$ cat config.mk
export PLATFORM = asap7
export DESIGN_NAME = rtc_bcd_core_flat
export DESIGN_NICKNAME = d
export VERILOG_FILES = /design/src/rtl/rtc_bcd_core_if.sv /design/src/rtl/rtc_bcd_core.sv /design/src/flat_wrapper.sv
export SDC_FILE = /design/constraint.sdc
export NUM_CORES = 1
export LEC_CHECK = 0
export BUFFER_PORTS_ARGS = -buffer_cell BUFx2_ASAP7_75t_R
export CAP_MARGIN = 20
export CORE_MARGIN = 1.5
export CORE_UTILIZATION = 45
export CORNER = TC
export DETAILED_ROUTE_END_ITERATION = 10
export GPL_TIMING_DRIVEN = 0
export SYNTH_ARGS = -nofsm -noshare
export SYNTH_HDL_FRONTEND = slang
export SYNTH_SLANG_ARGS = --single-unit
$ cat constraint.sdc
# times in ps, capacitances in fF
create_clock -name clk -period 930 [get_ports clk]
set_input_delay 93 -clock clk [delete_from_list [all_inputs] [get_ports clk]]
set_output_delay 93 -clock clk [all_outputs]
set_load 5 [all_outputs]
$ cat src/rtl/rtc_bcd_core_if.sv
// Board-side bundle for the BCD real-time-clock core: mode select, four raw set
// buttons in, BCD time digits and status strobes out.
interface rtc_bcd_core_if;
  logic       mode_12h;
  logic       min_add;
  logic       min_reduce;
  logic       hour_add;
  logic       hour_reduce;
  logic [3:0] sec_tens;
  logic [3:0] sec_ones;
  logic [3:0] min_tens;
  logic [3:0] min_ones;
  logic [3:0] hour_tens;
  logic [3:0] hour_ones;
  logic       pm;
  logic       tick_1hz;
  logic       hour_chime;

  modport master (
    output mode_12h, min_add, min_reduce, hour_add, hour_reduce,
    input  sec_tens, sec_ones, min_tens, min_ones, hour_tens, hour_ones,
    input  pm, tick_1hz, hour_chime
  );

  modport slave (
    input  mode_12h, min_add, min_reduce, hour_add, hour_reduce,
    output sec_tens, sec_ones, min_tens, min_ones, hour_tens, hour_ones,
    output pm, tick_1hz, hour_chime
  );
endinterface

$ cat src/rtl/rtc_bcd_core.sv
// Single-clock BCD real-time clock: 1 Hz enable prescaler, hh:mm:ss BCD counters,
// debounced/auto-repeating set buttons, 12/24h display mapping and hourly chime.
module rtc_bcd_core #(
  parameter int CLK_HZ          = 50000000,
  parameter int DEBOUNCE_MS     = 20,
  parameter int REPEAT_DELAY_MS = 500,
  parameter int REPEAT_RATE_MS  = 100
) (
  input logic           clk,
  input logic           reset,
  rtc_bcd_core_if.slave bus
);

  localparam int CYC_MS   = CLK_HZ / 1000;
  localparam int DB_CYC   = DEBOUNCE_MS * CYC_MS;
  localparam int DLY_CYC  = REPEAT_DELAY_MS * CYC_MS;
  localparam int RATE_CYC = REPEAT_RATE_MS * CYC_MS;
  localparam int RMAX     = (DLY_CYC > RATE_CYC) ? DLY_CYC : RATE_CYC;
  localparam int PW       = $clog2(CLK_HZ);
  localparam int DBW      = $clog2(DB_CYC + 1);
  localparam int RW       = $clog2(RMAX + 1);

  localparam int B_MIN_ADD  = 0;
  localparam int B_MIN_RED  = 1;
  localparam int B_HOUR_ADD = 2;
  localparam int B_HOUR_RED = 3;

  function automatic logic [7:0] f_bcd_inc(input logic [7:0] v, input logic [7:0] vmax);
    if (v == vmax) return 8'h00;
    if (v[3:0] == 4'd9) return {v[7:4] + 4'd1, 4'd0};
    return {v[7:4], v[3:0] + 4'd1};
  endfunction

  function automatic logic [7:0] f_bcd_dec(input logic [7:0] v, input logic [7:0] vmax);
    if (v == 8'h00) return vmax;
    if (v[3:0] == 4'd0) return {v[7:4] - 4'd1, 4'd9};
    return {v[7:4], v[3:0] - 4'd1};
  endfunction

  // An adjust event owns its field for the cycle; a pending carry is dropped.
  function automatic logic [7:0] f_field_next(input logic [7:0] v, input logic [7:0] vmax,
                                              input logic add, input logic red,
                                              input logic carry);
    if (add && !red) return f_bcd_inc(v, vmax);
    if (red && !add) return f_bcd_dec(v, vmax);
    if (add && red)  return v;
    if (carry)       return f_bcd_inc(v, vmax);
    return v;
  endfunction

  function automatic logic [7:0] f_hour12(input logic [7:0] h);
    logic [4:0] b;
    b = 5'(h[7:4]) * 5'd10 + 5'(h[3:0]);
    if (b == 5'd0) b = 5'd12;
    else if (b > 5'd12) b = b - 5'd12;
    if (b >= 5'd10) return {4'd1, 4'(b - 5'd10)};
    return {4'd0, 4'(b)};
  endfunction

  logic [PW-1:0]  r_presc;
  logic           r_tick;
  logic [3:0]     w_raw;
  logic [3:0]     r_sync1;
  logic [3:0]     r_sync2;
  logic [3:0]     r_deb;
  logic [3:0]     r_rate;
  logic [3:0]     w_evt;
  logic [DBW-1:0] r_dbc [4];
  logic [RW-1:0]  r_rep [4];
  logic [7:0]     r_sec;
  logic [7:0]     r_min;
  logic [7:0]     r_hour;
  logic           r_chime;
  logic           w_min_carry;
  logic           w_min_adj;
  logic           w_hour_carry;
  logic [7:0]     w_disp_hour;

  assign w_raw = {bus.hour_reduce, bus.hour_add, bus.min_reduce, bus.min_add};

  // Tick is registered one count early so it is high while the count is CLK_HZ-1.
  always_ff @(posedge clk or posedge reset) begin
    if (reset) begin
      r_presc <= '0;
      r_tick  <= 1'b0;
    end else begin
      if (r_presc == PW'(CLK_HZ - 1)) r_presc <= '0;
      else                            r_presc <= r_presc + PW'(1);
      r_tick <= (r_presc == PW'(CLK_HZ - 2));
    end
  end

  // Event on the first debounced-high cycle (timer still 0) and whenever the
  // timer reaches the current delay/rate target.
  always_comb begin
    w_evt = '0;
    for (int i = 0; i < 4; i++) begin
      w_evt[i] = r_deb[i] &&
                 ((r_rep[i] == '0) ||
                  (r_rep[i] == (r_rate[i] ? RW'(RATE_CYC) : RW'(DLY_CYC))));
    end
  end

  always_ff @(posedge clk or posedge reset) begin
    if (reset) begin
      r_sync1 <= '0;
      r_sync2 <= '0;
      r_deb   <= '0;
      r_rate  <= '0;
      for (int i = 0; i < 4; i++) begin
        r_dbc[i] <= '0;
        r_rep[i] <= '0;
      end
    end else begin
      r_sync1 <= w_raw;
      r_sync2 <= r_sync1;
      for (int i = 0; i < 4; i++) begin
        if (r_sync2[i] == r_deb[i]) begin
          r_dbc[i] <= '0;
        end else if (r_dbc[i] == DBW'(DB_CYC - 1)) begin
          r_deb[i] <= r_sync2[i];
          r_dbc[i] <= '0;
        end else begin
          r_dbc[i] <= r_dbc[i] + DBW'(1);
        end

        if (!r_deb[i]) begin
          r_rep[i]  <= '0;
          r_rate[i] <= 1'b0;
        end else if (w_evt[i] && (r_rep[i] != '0)) begin
          r_rep[i]  <= RW'(1);
          r_rate[i] <= 1'b1;
        end else begin
          r_rep[i] <= r_rep[i] + RW'(1);
        end
      end
    end
  end

  assign w_min_carry  = r_tick && (r_sec == 8'h59);
  assign w_min_adj    = w_evt[B_MIN_ADD] || w_evt[B_MIN_RED];
  assign w_hour_carry = w_min_carry && !w_min_adj && (r_min == 8'h59);

  always_ff @(posedge clk or posedge reset) begin
    if (reset) begin
      r_sec   <= 8'h00;
      r_min   <= 8'h00;
      r_hour  <= 8'h00;
      r_chime <= 1'b0;
    end else begin
      if (r_tick) r_sec <= f_bcd_inc(r_sec, 8'h59);
      r_min  <= f_field_next(r_min, 8'h59, w_evt[B_MIN_ADD], w_evt[B_MIN_RED], w_min_carry);
      r_hour <= f_field_next(r_hour, 8'h23, w_evt[B_HOUR_ADD], w_evt[B_HOUR_RED],
                             w_hour_carry);
      r_chime <= w_hour_carry;
    end
  end

  assign w_disp_hour = bus.mode_12h ? f_hour12(r_hour) : r_hour;

  assign bus.sec_tens   = r_sec[7:4];
  assign bus.sec_ones   = r_sec[3:0];
  assign bus.min_tens   = r_min[7:4];
  assign bus.min_ones   = r_min[3:0];
  assign bus.hour_tens  = w_disp_hour[7:4];
  assign bus.hour_ones  = w_disp_hour[3:0];
  assign bus.pm         = (r_hour >= 8'h12);
  assign bus.tick_1hz   = r_tick;
  assign bus.hour_chime = r_chime;

endmodule

$ cat src/flat_wrapper.sv
// flat-port wrapper written by rule: the top's interface ports become plain ports
module rtc_bcd_core_flat 
#(
  parameter int CLK_HZ          = 50000000,
  parameter int DEBOUNCE_MS     = 20,
  parameter int REPEAT_DELAY_MS = 500,
  parameter int REPEAT_RATE_MS  = 100
)
  (clk, reset, bus_mode_12h, bus_min_add, bus_min_reduce, bus_hour_add, bus_hour_reduce, bus_sec_tens, bus_sec_ones, bus_min_tens, bus_min_ones, bus_hour_tens, bus_hour_ones, bus_pm, bus_tick_1hz, bus_hour_chime);
  rtc_bcd_core_if bus_i ();
  input logic clk;
  input logic reset;
  input wire logic [$bits(bus_i.mode_12h)-1:0] bus_mode_12h;
  input wire logic [$bits(bus_i.min_add)-1:0] bus_min_add;
  input wire logic [$bits(bus_i.min_reduce)-1:0] bus_min_reduce;
  input wire logic [$bits(bus_i.hour_add)-1:0] bus_hour_add;
  input wire logic [$bits(bus_i.hour_reduce)-1:0] bus_hour_reduce;
  output wire logic [$bits(bus_i.sec_tens)-1:0] bus_sec_tens;
  output wire logic [$bits(bus_i.sec_ones)-1:0] bus_sec_ones;
  output wire logic [$bits(bus_i.min_tens)-1:0] bus_min_tens;
  output wire logic [$bits(bus_i.min_ones)-1:0] bus_min_ones;
  output wire logic [$bits(bus_i.hour_tens)-1:0] bus_hour_tens;
  output wire logic [$bits(bus_i.hour_ones)-1:0] bus_hour_ones;
  output wire logic [$bits(bus_i.pm)-1:0] bus_pm;
  output wire logic [$bits(bus_i.tick_1hz)-1:0] bus_tick_1hz;
  output wire logic [$bits(bus_i.hour_chime)-1:0] bus_hour_chime;
  assign bus_i.mode_12h = bus_mode_12h;
  assign bus_i.min_add = bus_min_add;
  assign bus_i.min_reduce = bus_min_reduce;
  assign bus_i.hour_add = bus_hour_add;
  assign bus_i.hour_reduce = bus_hour_reduce;
  assign bus_sec_tens = bus_i.sec_tens;
  assign bus_sec_ones = bus_i.sec_ones;
  assign bus_min_tens = bus_i.min_tens;
  assign bus_min_ones = bus_i.min_ones;
  assign bus_hour_tens = bus_i.hour_tens;
  assign bus_hour_ones = bus_i.hour_ones;
  assign bus_pm = bus_i.pm;
  assign bus_tick_1hz = bus_i.tick_1hz;
  assign bus_hour_chime = bus_i.hour_chime;
  rtc_bcd_core #(.CLK_HZ(CLK_HZ), .DEBOUNCE_MS(DEBOUNCE_MS), .REPEAT_DELAY_MS(REPEAT_DELAY_MS), .REPEAT_RATE_MS(REPEAT_RATE_MS)) u_core (.clk(clk), .reset(reset), .bus(bus_i));
endmodule
Word level (Yosys, flattened, before mapping)
Cells that the tools add are included.
{"block": "totals", "input_bits": 7, "ff_bits": 248, "wordCells": 279}
{"block": "classes", "add_sub_neg": 22, "n_bitwise": 4, "n_lt_le_gt_ge": 3, "mul": 1, "eq_ne": 26, "muxes": 146, "n_reduce_logical": 50}
{"operator": "$mux W8", "count": 47}
{"operator": "$mux W25", "count": 12}
{"operator": "$mux W20", "count": 8}
{"operator": "$add A25 B1 Y25 const B", "count": 4}
{"operator": "$eq A25 B25 Y1", "count": 4}
{"operator": "$logic_not A25 Y1", "count": 4}
{"operator": "$reduce_bool A25 Y1", "count": 4}
{"operator": "$add A20 B1 Y20 const B", "count": 4}
{"operator": "$eq A20 B20 Y1 const B", "count": 4}
{"operator": "$mux W1", "count": 76}
{"operator": "$eq A26 B26 Y1 const B", "count": 2}
{"operator": "$add A26 B1 Y26 const B", "count": 1}
{"operator": "$mux W26", "count": 1}
{"operator": "$add A4 B1 Y4 const B", "count": 6}
{"operator": "$logic_and A1 B1 Y1", "count": 17}
{"operator": "$eq A8 B7 Y1 const B", "count": 2}
{"operator": "$logic_not A8 Y1", "count": 2}
{"operator": "$sub A4 B1 Y4 const B", "count": 4}
{"operator": "$reduce_and A2 Y1", "count": 7}
{"operator": "$eq A4 B4 Y1 const B", "count": 3}
{"operator": "$ne A6 B6 Y1 const B", "count": 2}
{"operator": "$mux W5", "count": 2}
{"operator": "$eq A8 B6 Y1 const B", "count": 1}
{"operator": "$ge A8 B5 Y1 const B", "count": 1}
{"operator": "15 further kinds", "count": 34}

Depth between registers and ports, before layout
Gate-level depths: netlist of run 1.
{"block": "depth", "word_depth": 25, "depth_mapped": 12, "depth_no_buf": 11}

Least setup slack after synthesis of run 1
Ideal clock, no wire load.
{"block": "synth_timing", "kind": "register -> output", "startpoint": "register u_core.r_hour[4]", "endpoint": "output bus_hour_ones[1]", "path_buffers": 1, "path_slack_ps": 391.6, "t_arrival_ps": 445.4, "stages_incl_launch_ff": 13, "cell_sequence": "DFFASRHQNx1 > BUFx2 > NOR2x1 > FAx1 > FAx1 > XNOR2x2 > XNOR2x2 > XNOR2x2 > AO21x1 > AOI221x1 > XNOR2x2 > AND2x2 > XNOR2x2"}
{"block": "synth_between", "elab_chain_cells": 9}
{"element": "start, declared", "line_no": "rtc_bcd_core.sv:72", "rtl": "logic [7:0] r_hour;"}
{"element": "start signal, assigned", "line_no": "rtc_bcd_core.sv:153", "rtl": "r_hour <= f_field_next(r_hour, 8'h23, w_evt[B_HOUR_ADD], w_evt[B_HOUR_RED],"}
{"element": "$mul A4 B3 Y4 (*)", "line_no": "rtc_bcd_core.sv:53", "rtl": "b = 5'(h[7:4]) * 5'd10 + 5'(h[3:0]);"}
{"element": "$add A5 B4 Y5 (*)", "line_no": "rtc_bcd_core.sv:53"}
{"element": "$sub A5 B4 Y5 or $gt A5 B4 Y1 (tied branches)", "line_no": "rtc_bcd_core.sv:55", "rtl": "else if (b > 5'd12) b = b - 5'd12;"}
{"element": "$mux W5", "line_no": "rtc_bcd_core.sv:55"}
{"element": "$mux W5 (*)", "line_no": "rtc_bcd_core.sv:54", "rtl": "if (b == 5'd0) b = 5'd12;"}
{"element": "$sub A4 B4 Y4 or $ge A5 B4 Y1 (tied branches)", "line_no": "rtc_bcd_core.sv:56", "rtl": "if (b >= 5'd10) return {4'd1, 4'(b - 5'd10)};"}
{"element": "$mux W8 or $mux W1 (tied branches)", "line_no": "rtc_bcd_core.sv:56"}
{"element": "$mux W8 (*)", "line_no": "rtc_bcd_core.sv:57", "rtl": "return {4'd0, 4'(b)};"}
{"element": "$mux W8 (*)", "line_no": "rtc_bcd_core.sv:159", "rtl": "assign w_disp_hour = bus.mode_12h ? f_hour12(r_hour) : r_hour;"}
{"element": "end, declared", "line_no": "flat_wrapper.sv:23", "rtl": "output wire logic [$bits(bus_i.hour_ones)-1:0] bus_hour_ones;"}
Mark *: on every way between the ends. The rest lies on a longest branch, timed or not. The select of a mux whose other input is x is not followed.

Worst setup path in the final report of run 1
Same ends and word-level chain as after synthesis.

==> out/qor.yml, run 1 <==
h-tree-depth: 2
num_rows: 77
path_class: "flop to output pin"
grt.total_usage_pct: 7.213
critPathLaunchType: "flop"
grt_max_degree: 61
synth_cells: 1321
setup_viol: 0
async_flop_share_pct: 100.0
drt_wl_total_mm: 3.497
end_kind: "output pin"
cts_root_buffer: "BUFx4"
rsz0062_at_grt: "false"
cp_slowest_cell: "DFFASRHQNx1"
cp_max_fo: 10
ys_seq_area_share_pct: 47.27
synthXorXnorAreaFrac_pct: 7.176
ir_worst_vdd_v: 0.001138
clk_pin_slew_ps: 15
m2Wirelength_mm: 1.477
drc: 0
synth_warnings: 1
place.gp.congestion: 0.5629
slew_headroom_pct: 60.72
dp.cells: 1758
post-route-period-util_pct: 73.03
die-area_um2: 577.1
p_leak_uw: 0.1759
cellPowerDensity_nw_per_um2: 2104
dp_hpwl_mm: 2.469
route.m4.wl_um: 202
r2r_slack_ps: 406
drv_cap: 0
min_period_ps: 679.2
worstMarginPinSlew_ps: 125.7
nets: 1653
ys_top_cells_by_area: "DFFASRHQNx1 47%, AND3x1 7.2%, NAND2x1 5.3%"
top_usage_layer: "M2"
synthAdderAreaFrac_pct: 0.2052
dieWidth_um: 24.02
synthSimpleGateAreaFrac_pct: 32.22
overflow: 0
vias_per_cell: 7.283
fin_skew_ps: 7.519
status: "finished, final reports clean"
syn_area_um2: 198.9
finish.utilization_pct: 51.92
drt_pass1_iterations: 4
crit_required_ps: 837
grt_pass1_wl_mm: 5.766
cts.sinks: 248
final_max_slew_viol_count: 0
drt_iter0_drc: 290
dr_total_vias: 13270
ys_types: 33
clk_latency_ps: 97
finalHoldViolations: 0
synth_most_common_cell: "DFFASRHQNx1"
clk_path_buf_depth: 3
cts-resized-gates: 0
area_delta_synth_final_pct: 14.00
cts_tree: "built"
synth_top_area_share_pct: 47.27
final_cell_count_no_fill: 1822
wire_per_inst_um: 1.919
m3_usage_pct: 14.34
synthFlopType: "DFFASRHQNx1"
slowest_delay_ps: 76
ant_nets: 0
io_pins: 34
worstHoldPathType: "input pin to flop"
diodes: 0
gr-usage-m2_pct: 17.79
cp.arrival_ps: 586
synth_area_per_cell_um2: 0.1506
synth_comb_area_leader: "simple AND/OR/NAND/NOR gates"
wl_m3_mm: 1.726
fmax_mhz: 1472
numPortBuffers: 32
core-area_um2: 436.7
cp_common_cell: "XNOR2x2"
total_power_uw: 477.0
whs_ps: 13.61
die_height_um: 24.02
start_util_pct: 45.54
synth-seq-cells: 248
cts_buffers: 34
synth_top_cell_by_area: "DFFASRHQNx1"
drive_gt1_share_pct: 25.24
synth.top_cells.by_count: "248 x DFFASRHQNx1, 163 x AND3x1, 120 x NAND2x1"
grt_use_m4_pct: 1.469
crit_chain: "BUFx2 -> NOR2x1 -> FAx1 -> FAx1 -> XNOR2x2 -> XNOR2x2 -> XNOR2x2 -> AO21x1 -> AOI221x1 -> XNOR2x2 -> AND2x2 -> XNOR2x2 -> BUFx2"
first_global_vias: 12060
synth-compound-area-share_pct: 9.881
-- what timing repair did --
item | 4_1_cts | 5_1_grt
setup buffers | 0 | 0
hold buffers | 4 | 0
hold endpoints to repair | 4 | 0
-- stage by stage --
stage               TNS [ps]  cell area (um2)  worst slack (ps)
finish                     0            226.7             250.8
CTS                        0            226.7             241.7
detailed placement         0            218.2             350.8
global placement      -12592            216.5            -76.50
global route               0            226.7             217.5
floorplan                  0            209.7             153.2
-- placed cells by master (no fill, tap or decap), drive strengths merged --
master	n
AO22	2
NAND2	120
AND4	58
AO21	28
OA22	2
OA21	28
AO32	4
DFFASRHQN	248
AOI21	13
BUF	143
AO31	1
OR2	53
AO221	2
NAND3	1
OR4	37
XNOR2	25
AND5	22
OR5	26
NOR3	7
XOR2	64
AOI221	2
AOI211	3
AND3	163
OR3	80
FA	2
OA31	4
OA211	15
AND2	83
OAI21	65
INV	74
NOR2	44
OAI22	1
TIEHI	248
-- worst paths after layout --
check                                             start                          end  cells after the start
max in group asynchronous                         reset   u_core.r_dbc[10]$_DFF_PP0_                      4
max reg2reg                  u_core.r_rep[50]$_DFF_PP0_   u_core.r_rep[74]$_DFF_PP0_                      8
min                                         bus_min_add  u_core.r_sync1[0]$_DFF_PP0_                      2
max                        u_core.r_hour[4]$_DFFE_PP0P_             bus_hour_ones[1]                     13
min in group asynchronous                         reset  u_core.r_sec[0]$_DFFE_PP0P_                      2
min reg2reg                 u_core.r_sync1[0]$_DFF_PP0_  u_core.r_sync2[0]$_DFF_PP0_                      1
-- metal layers --
metal	vias up	share of wire [%]
M1	5060	-
M2	7609	42
M3	499	49
M4	97	5.8
M5	4	2.5
M6	0	0
M7	-	0
-- worst max-delay path, delay by kind of cell, from the launching register on --
kind | cells | cell delay (ps)
compound gates | 2 | 51
xor+xnor | 5 | 181
fa+ha+maj | 2 | 60
buf+inv | 2 | 74
flops | 1 | 76
simple gates | 2 | 44
-- logic make-up (layout without fill, tap and decap cells) --
family / Yosys count / after routing
DFF: 248 / 248
AOI/OAI and AO/OA: 170 / 170
adders and majority gates: 2 / 2
and+or+nand+nor: 694 / 694
other: 1 / 248
buffers and inverters: 117 / 217
xor gates and xnor gates: 89 / 89
-- sequential cells by signal, summed over array words and instances (netlist names) --
name,count
u_core.r_rep,100
u_core.r_min,8
u_core.r_sec,8
u_core.r_sync2,4
u_core.r_presc,26
u_core.r_deb,4
u_core.bus.hour_chime,1
u_core.r_sync1,4
u_core.r_hour,8
u_core.r_dbc,80
u_core.bus.tick_1hz,1
u_core.r_rate,4
-- report_power, final --
part / leakage [uW] / switching [uW] / total, uW / internal, uW
clock: 0.0106 / 114 / 274 / 160
sequential: 0.0354 / 1.97 / 180 / 178
combinational: 0.130 / 17.3 / 23.8 / 6.34
total: 0.176 / 133 / 477 / 344
-- cell type report --
class                   instances  area, um2
clock buffers                  58      8.106
clock inverters                 2     0.1458
inverters                      72      3.193
multi-input cells             955      98.42
tie cells                     248      10.85
flip-flops and latches        248      94.01
fillers                      2349      210.0
repair buffers                 40      4.257
well taps                     154      4.491
plain buffers                  45      3.281
(Power assumes the default switching activity.)
==> inputs of run 2 (changes only) <==
--- a/config.mk
+++ b/config.mk
@@ -5,6 +5,7 @@
 export SDC_FILE = /design/constraint.sdc
 export NUM_CORES = 1
 export LEC_CHECK = 0
+export ABC_AREA = 1
 export BUFFER_PORTS_ARGS = -buffer_cell BUFx2_ASAP7_75t_R
 export CAP_MARGIN = 20
 export CORE_MARGIN = 1.5
@@ -12,6 +13,7 @@
 export CORNER = TC
 export DETAILED_ROUTE_END_ITERATION = 10
 export GPL_TIMING_DRIVEN = 0
+export PLACE_DENSITY = 0.65
 export SYNTH_ARGS = -nofsm -noshare
 export SYNTH_HDL_FRONTEND = slang
 export SYNTH_SLANG_ARGS = --single-unit
==> constraint.sdc (replaced) <==
# times in ps, capacitances in fF
create_clock -name clk -period 580 [get_ports clk]
set_input_delay 58 -clock clk [delete_from_list [all_inputs] [get_ports clk]]
set_output_delay 58 -clock clk [all_outputs]
set_load 5 [all_outputs]
==> run 2 against run 1 <==
  * Power grew 56%
  * Sequential share of layout area is 4.0 points lower
  * Die area is 11% higher
  * Utilization is 0.28 points lower
  * Routed wire length up 5.1%
  * Critical path type unchanged
==> out/qor.yml, run 2 <==
cts_root_buffer: "BUFx8"
io_pins: 34
cpLargestDelayFamily: "compound AO/OA/AOI/OAI gates"
cts_buffers: 17
die-area_um2: 637.8
route.m4.wl_um: 218
fin_ws_ps: 24.07
clk_latency_ps: 90
start_util_pct: 45.92
worstHoldPathType: "input pin to flop"
synth_top_cell_by_area: "DFFASRHQNx1"
m2Wirelength_mm: 1.563
post-route-period-util_pct: 95.85
final_common_cell: "INVx1"
ant_nets: 0
seqPwrFrac_pct: 38.4
regArea_um2: 94.01
slowest_delay_ps: 64
grt.total_usage_pct: 6.905
cp.arrival_ps: 498
wire_per_inst_um: 1.672
multi_input_area_um2: 112.6
min_period_ps: 555.9
fmax_mhz: 1799
cellPowerDensity_nw_per_um2: 2969
drt_wl_total_mm: 3.676
intPower_uw: 528.8
drt_iter0_drc: 235
switching_share_pct: 28.92
p_leak_uw: 0.1965
wl_m3_mm: 1.831
worstMarginPinSlew_ps: 173.1
largest_register_ffs: 100
num_rows: 81
finish.utilization_pct: 51.64
place.gp.congestion: 0.5472
total_power_uw: 744.3
dieWidth_um: 25.25
combPwrFrac_pct: 5.1
ir_worst_vdd_v: 0.002139
synth-seq-cells: 248
synth_most_common_cell: "INVx1"
path_class: "flop to output pin"
core-area_um2: 485.4
die_height_um: 25.25
h-tree-depth: 1
drc: 0
syn_area_um2: 222.9
finalHoldViolations: 0
status: "finished, final reports clean"
synthFlopType: "DFFASRHQNx1"
cts.sinks: 248
drt_pass1_iterations: 4
slew_headroom_pct: 45.90
grt_max_degree: 89
tns_ps: 0
final_cell_mix: "283 x INVx1, 248 x DFFASRHQNx1, 248 x TIEHIx1"
end_kind: "output pin"
nets: 2034
async_flop_share_pct: 100.0
cp_max_fo: 7
crit_chain: "BUFx6f -> NOR2x1 -> FAx1 -> FAx1 -> INVx1 -> OR3x1 -> OA21x2 -> AOI211x1 -> INVx1 -> AOI21x1 -> OAI21x1 -> AOI21x1 -> BUFx2"
ys_seq_area_share_pct: 42.18
dr_total_vias: 14570
p_clk_share_pct: 56.4
first_global_vias: 13580
ys_top_cells_by_area: "DFFASRHQNx1 42%, NAND2x1 8.5%, NOR2x1 8.2%"
setup_viol: 0
top_regs: "u_core.r_rep x100, u_core.r_dbc x80, u_core.r_presc x26"
largest_register: "u_core.r_rep"
cts_tree: "built"
area_delta_synth_final_pct: 12.47
clk_path_buf_depth: 3
critPathLaunchType: "flop"
cp_slowest_cell: "DFFASRHQNx1"
overflow: 0
diodes: 0
numPortBuffers: 32
pre_cts_ws_ps: 76.57
ys_types: 44
synth_area_per_cell_um2: 0.1308
drive_gt1_share_pct: 17.58
highest_layer: "M5"
vias_per_cell: 6.628
grt_pass1_wl_mm: 6.185
power.switching_uw: 215.3
crit_required_ps: 522
synth_top_area_share_pct: 42.18
fin_skew_ps: 11.13
path_buf_inv: 4
whs_ps: 4.328
synth_warnings: 1
dp_hpwl_mm: 2.753
final_max_slew_viol_count: 0
clk_pin_slew_ps: 17
synth.top_cells.by_count: "285 x INVx1, 248 x DFFASRHQNx1, 217 x NAND2x1"
synth_cells: 1704
drv_cap: 0
fillerInstances: 2571
[run 2: changes by cell type after synthesis, moves of 33 or more]
cell	previous run	this run
OA21x2	28	61
NAND2x1	120	217
OR2x2	53	4
AO21x1	28	82
NOR2x1	44	210
OR3x1	80	43
INVx1	72	285
AND4x1	58	22
[run 2: power by group through the flow]
stage / registers [uW] / clock network (uW) / logic, uW
2_1_floorplan: 293 / 0 / 29.6
3_3_place_gp: 293 / 0 / 33.6
3_5_place_dp: 293 / 0 / 37.0
4_1_cts: 286 / 429 / 38.1
5_1_grt: 286 / 444 / 41.4
6_report: 286 / 420 / 38.2
[run 2: what timing repair did]
item / 4_1_cts / 5_1_grt
pin swaps: 3 / 2
setup buffers: 3 / 7
hold buffers: 10 / 0
setup endpoints to repair: 4 / 4
resized for setup: 1 / 2
hold endpoints to repair: 27 / 0
[run 2: path summary, 6_finish.rpt]
check | depth (start not counted) | to | slack [ps] | startpoint
worst max register to register | 9 | u_core.r_hour[2]$_DFFE_PP0P_ | 188 | u_core.bus.tick_1hz$_DFF_PP0_
min in group asynchronous | 4 | u_core.r_dbc[71]$_DFF_PP0_ | 10 | reset
max in group asynchronous | 7 | u_core.r_rate[3]$_DFFE_PP0P_ | 399 | reset
worst min-delay path | 3 | u_core.r_sync1[0]$_DFF_PP0_ | 4 | bus_min_add
worst min register to register | 1 | u_core.r_sync2[3]$_DFF_PP0_ | 47 | u_core.r_sync1[3]$_DFF_PP0_
worst max-delay path | 13 | bus_hour_ones[2] | 24 | u_core.r_hour[4]$_DFFE_PP0P_
[run 2: cell families (layout without fill, tap and decap cells)]
kind of cell,count (synthesis),after routing,share of synthesized area [%]
buffers and inverters,324,409,7.268
and+or+nand+nor,838,838,35.62
adders and majority gates,2,2,0.1832
DFF,248,248,42.18
xor gates and xnor gates,40,40,2.878
AOI/OAI and AO/OA,251,251,11.85
other,1,248,0.01963
[run 2: area by class of cell]
| type | instances | share of cell area (%) |
|---|---|---|
| Timing Repair Buffer | 55 | 2.094 |
| Inverter | 297 | 5.334 |
| Clock inverter | 4 | 0.1454 |
| Tap cell | 162 | 1.885 |
| Tie cell | 248 | 4.328 |
| Sequential cell | 248 | 37.51 |
| Buffer | 27 | 1.181 |
| Multi-Input combinational cell | 1131 | 44.93 |
| Clock buffer | 26 | 2.594 |
[run 2: metrics by stage]
stage / cells / cell area (um2)
6_report: 2198 / 250.7
5_1_grt: 2198 / 250.7
4_1_cts: 2191 / 250.0
3_5_place_dp: 2148 / 242.1
3_3_place_gp: 2145 / 240.7
2_1_floorplan: 1951 / 233.7
[run 2: tightest hold or removal path: cells and delay by family]
kind     cells  cell delay, ps
buf+inv      3              49
[run 2: layer usage]
layer	vias up	track usage, %
M1	5811	-
M2	8230	17.21
M3	487	14.34
M4	41	1.125
M5	0	0.9567
M6	0	0
M7	-	0
==> inputs of run 3 (changes only) <==
--- a/config.mk
+++ b/config.mk
@@ -13,7 +13,7 @@
 export CORNER = TC
 export DETAILED_ROUTE_END_ITERATION = 10
 export GPL_TIMING_DRIVEN = 0
-export PLACE_DENSITY = 0.65
+export PLACE_DENSITY = 0.69
 export SYNTH_ARGS = -nofsm -noshare
 export SYNTH_HDL_FRONTEND = slang
 export SYNTH_SLANG_ARGS = --single-unit
==> run 3 against run 2 <==
  * Fmax rose by 0.18%
  * First-iteration DRC count rose by 22%
  * Via count fell by 0.93%
  * Critical path type unchanged
  * Critical endpoint is now bus_hour_ones[3]
  * Highest routed layer unchanged
==> out/qor.yml, run 3 (synthesis results as in run 2) <==
slew_headroom_pct: 28.43
grt_max_degree: 87
ir_worst_vdd_v: 0.001930
critPathLaunchType: "flop"
drv_cap: 0
final_common_cell: "INVx1"
drive_gt1_share_pct: 17.25
worstHoldPathType: "input pin to flop"
final_cell_count_no_fill: 2191
nets: 2028
place.gp.congestion: 0.5483
overflow: 0
vias_per_cell: 6.588
fin_skew_ps: 8.473
cts_buffers: 16
cp_slowest_cell: "DFFASRHQNx1"
top_regs: "u_core.r_rep x100, u_core.r_dbc x80, u_core.r_presc x26"
clk_path_buf_depth: 3
post-route-period-util_pct: 95.68
dp.cells: 2147
cts_tree: "built"
core-area_um2: 485.4
dp_hpwl_mm: 2.717
fmax_mhz: 1802
setup_viol: 0
crit_chain: "BUFx8 -> INVx3 -> FAx1 -> FAx1 -> XOR2x2 -> XOR2x2 -> AND4x1 -> AOI211x1 -> BUFx3 -> OA21x2 -> AO22x1 -> BUFx2"
cellPowerDensity_nw_per_um2: 2954
worstMarginPinSlew_ps: 229.0
tns_ps: 0
p_leak_uw: 0.1950
rsz0062_at_grt: "false"
grt.total_usage_pct: 6.779
largest_register: "u_core.r_rep"
start_util_pct: 45.92
ant_nets: 0
path_buf_inv: 4
status: "finished, final reports clean"
diodes: 0
slowest_delay_ps: 57
cts.sinks: 248
h-tree-depth: 1
path_class: "flop to output pin"
area_delta_synth_final_pct: 12.17
clk_latency_ps: 86
drc: 0
final_max_slew_viol_count: 0
dpl_cell_area_um2: 241.7
largest_register_ffs: 100
die-area_um2: 637.8
dr_total_vias: 14430
numPortBuffers: 32
end_kind: "output pin"
whs_ps: 7.079
cp.arrival_ps: 497
finalHoldViolations: 0
min_period_ps: 554.9
grt_pass1_wl_mm: 6.110
dieWidth_um: 25.25
design_area_um2: 250.0
clk_pin_slew_ps: 16
wire_per_inst_um: 1.639
io_pins: 34
drt_pass1_iterations: 3
cpLargestDelayFamily: "buffers and inverters"
cp_max_fo: 8
final_cell_mix: "283 x INVx1, 248 x DFFASRHQNx1, 248 x TIEHIx1"
num_rows: 81
cts_root_buffer: "BUFx8"
drt_wl_total_mm: 3.592
die_height_um: 25.25
crit_required_ps: 522
drt_iter0_drc: 287
first_global_vias: 13570
[run 3: cell count changes in the layout (fill, tap and decap cells not counted), sizes merged]
cell     previous run  this run
CKINVDC             0         1
INV               301       298
BUF               108       103
[run 3: power breakdown]
part,switching [uW],internal (uW)
registers,1.86,284
clock network,179,237
logic,29.1,7.87
total,210,529
[run 3: what timing repair did]
item	4_1_cts	5_1_grt
pin swaps	1	2
gates cloned	0	0
setup buffers	1	6
setup endpoints to repair	4	4
gates resized for setup	1	2
endpoints found under the hold margin	47	0
hold buffers	9	0
[run 3: final timing paths]
kind,slack [ps],cells past startpoint,startpoint,end
max,25,12,u_core.r_hour[5]$_DFFE_PP0P_,bus_hour_ones[3]
min,7,3,bus_min_add,u_core.r_sync1[0]$_DFF_PP0_
max reg2reg,191,13,u_core.r_rep[87]$_DFF_PP0_,u_core.r_hour[4]$_DFFE_PP0P_
min reg2reg,42,1,u_core.r_sync1[3]$_DFF_PP0_,u_core.r_sync2[3]$_DFF_PP0_
max in group asynchronous,386,5,reset,u_core.bus.hour_chime$_DFF_PP0_
min in group asynchronous,11,3,reset,u_core.r_sync1[0]$_DFF_PP0_
[run 3: through the flow]
| stage | setup WS [ps] | total power [uW] | util [%] |
|---|---|---|---|
| after detailed placement | 74.27 | 329.0 | 49.80 |
| after floorplan | 122.7 | 322.6 | - |
| after global routing | 1.735 | 763.1 | 51.50 |
| final | 25.05 | 738.4 | 51.50 |
| after global placement | 49.01 | 326.7 | 49.60 |
| after CTS | 1.903 | 745.4 | 51.39 |
[run 3: metal layers]
metal  global-route usage, %  wire length, um
M2                     16.79             1521
M3                     14.15             1820
M4                     1.203              196
M5                    0.8629               53
M6                         0                0
M7                         0                0
[run 3: final cells by class]
type	instances	area, um2
Tie cell	248	10.85
Clock buffer	26	6.576
Multi-Input combinational cell	1131	112.6
Sequential cell	248	94.01
Clock inverter	2	0.3937
Inverter	297	13.37
Buffer	27	2.974
Timing Repair Buffer	50	4.476
Fill cell	2525	235.4
Tap cell	162	4.724
[run 3: tightest hold or removal path, cell delays in order]
cell and delay (ps):
BUFx2 15, BUFx2 17, BUFx2 17
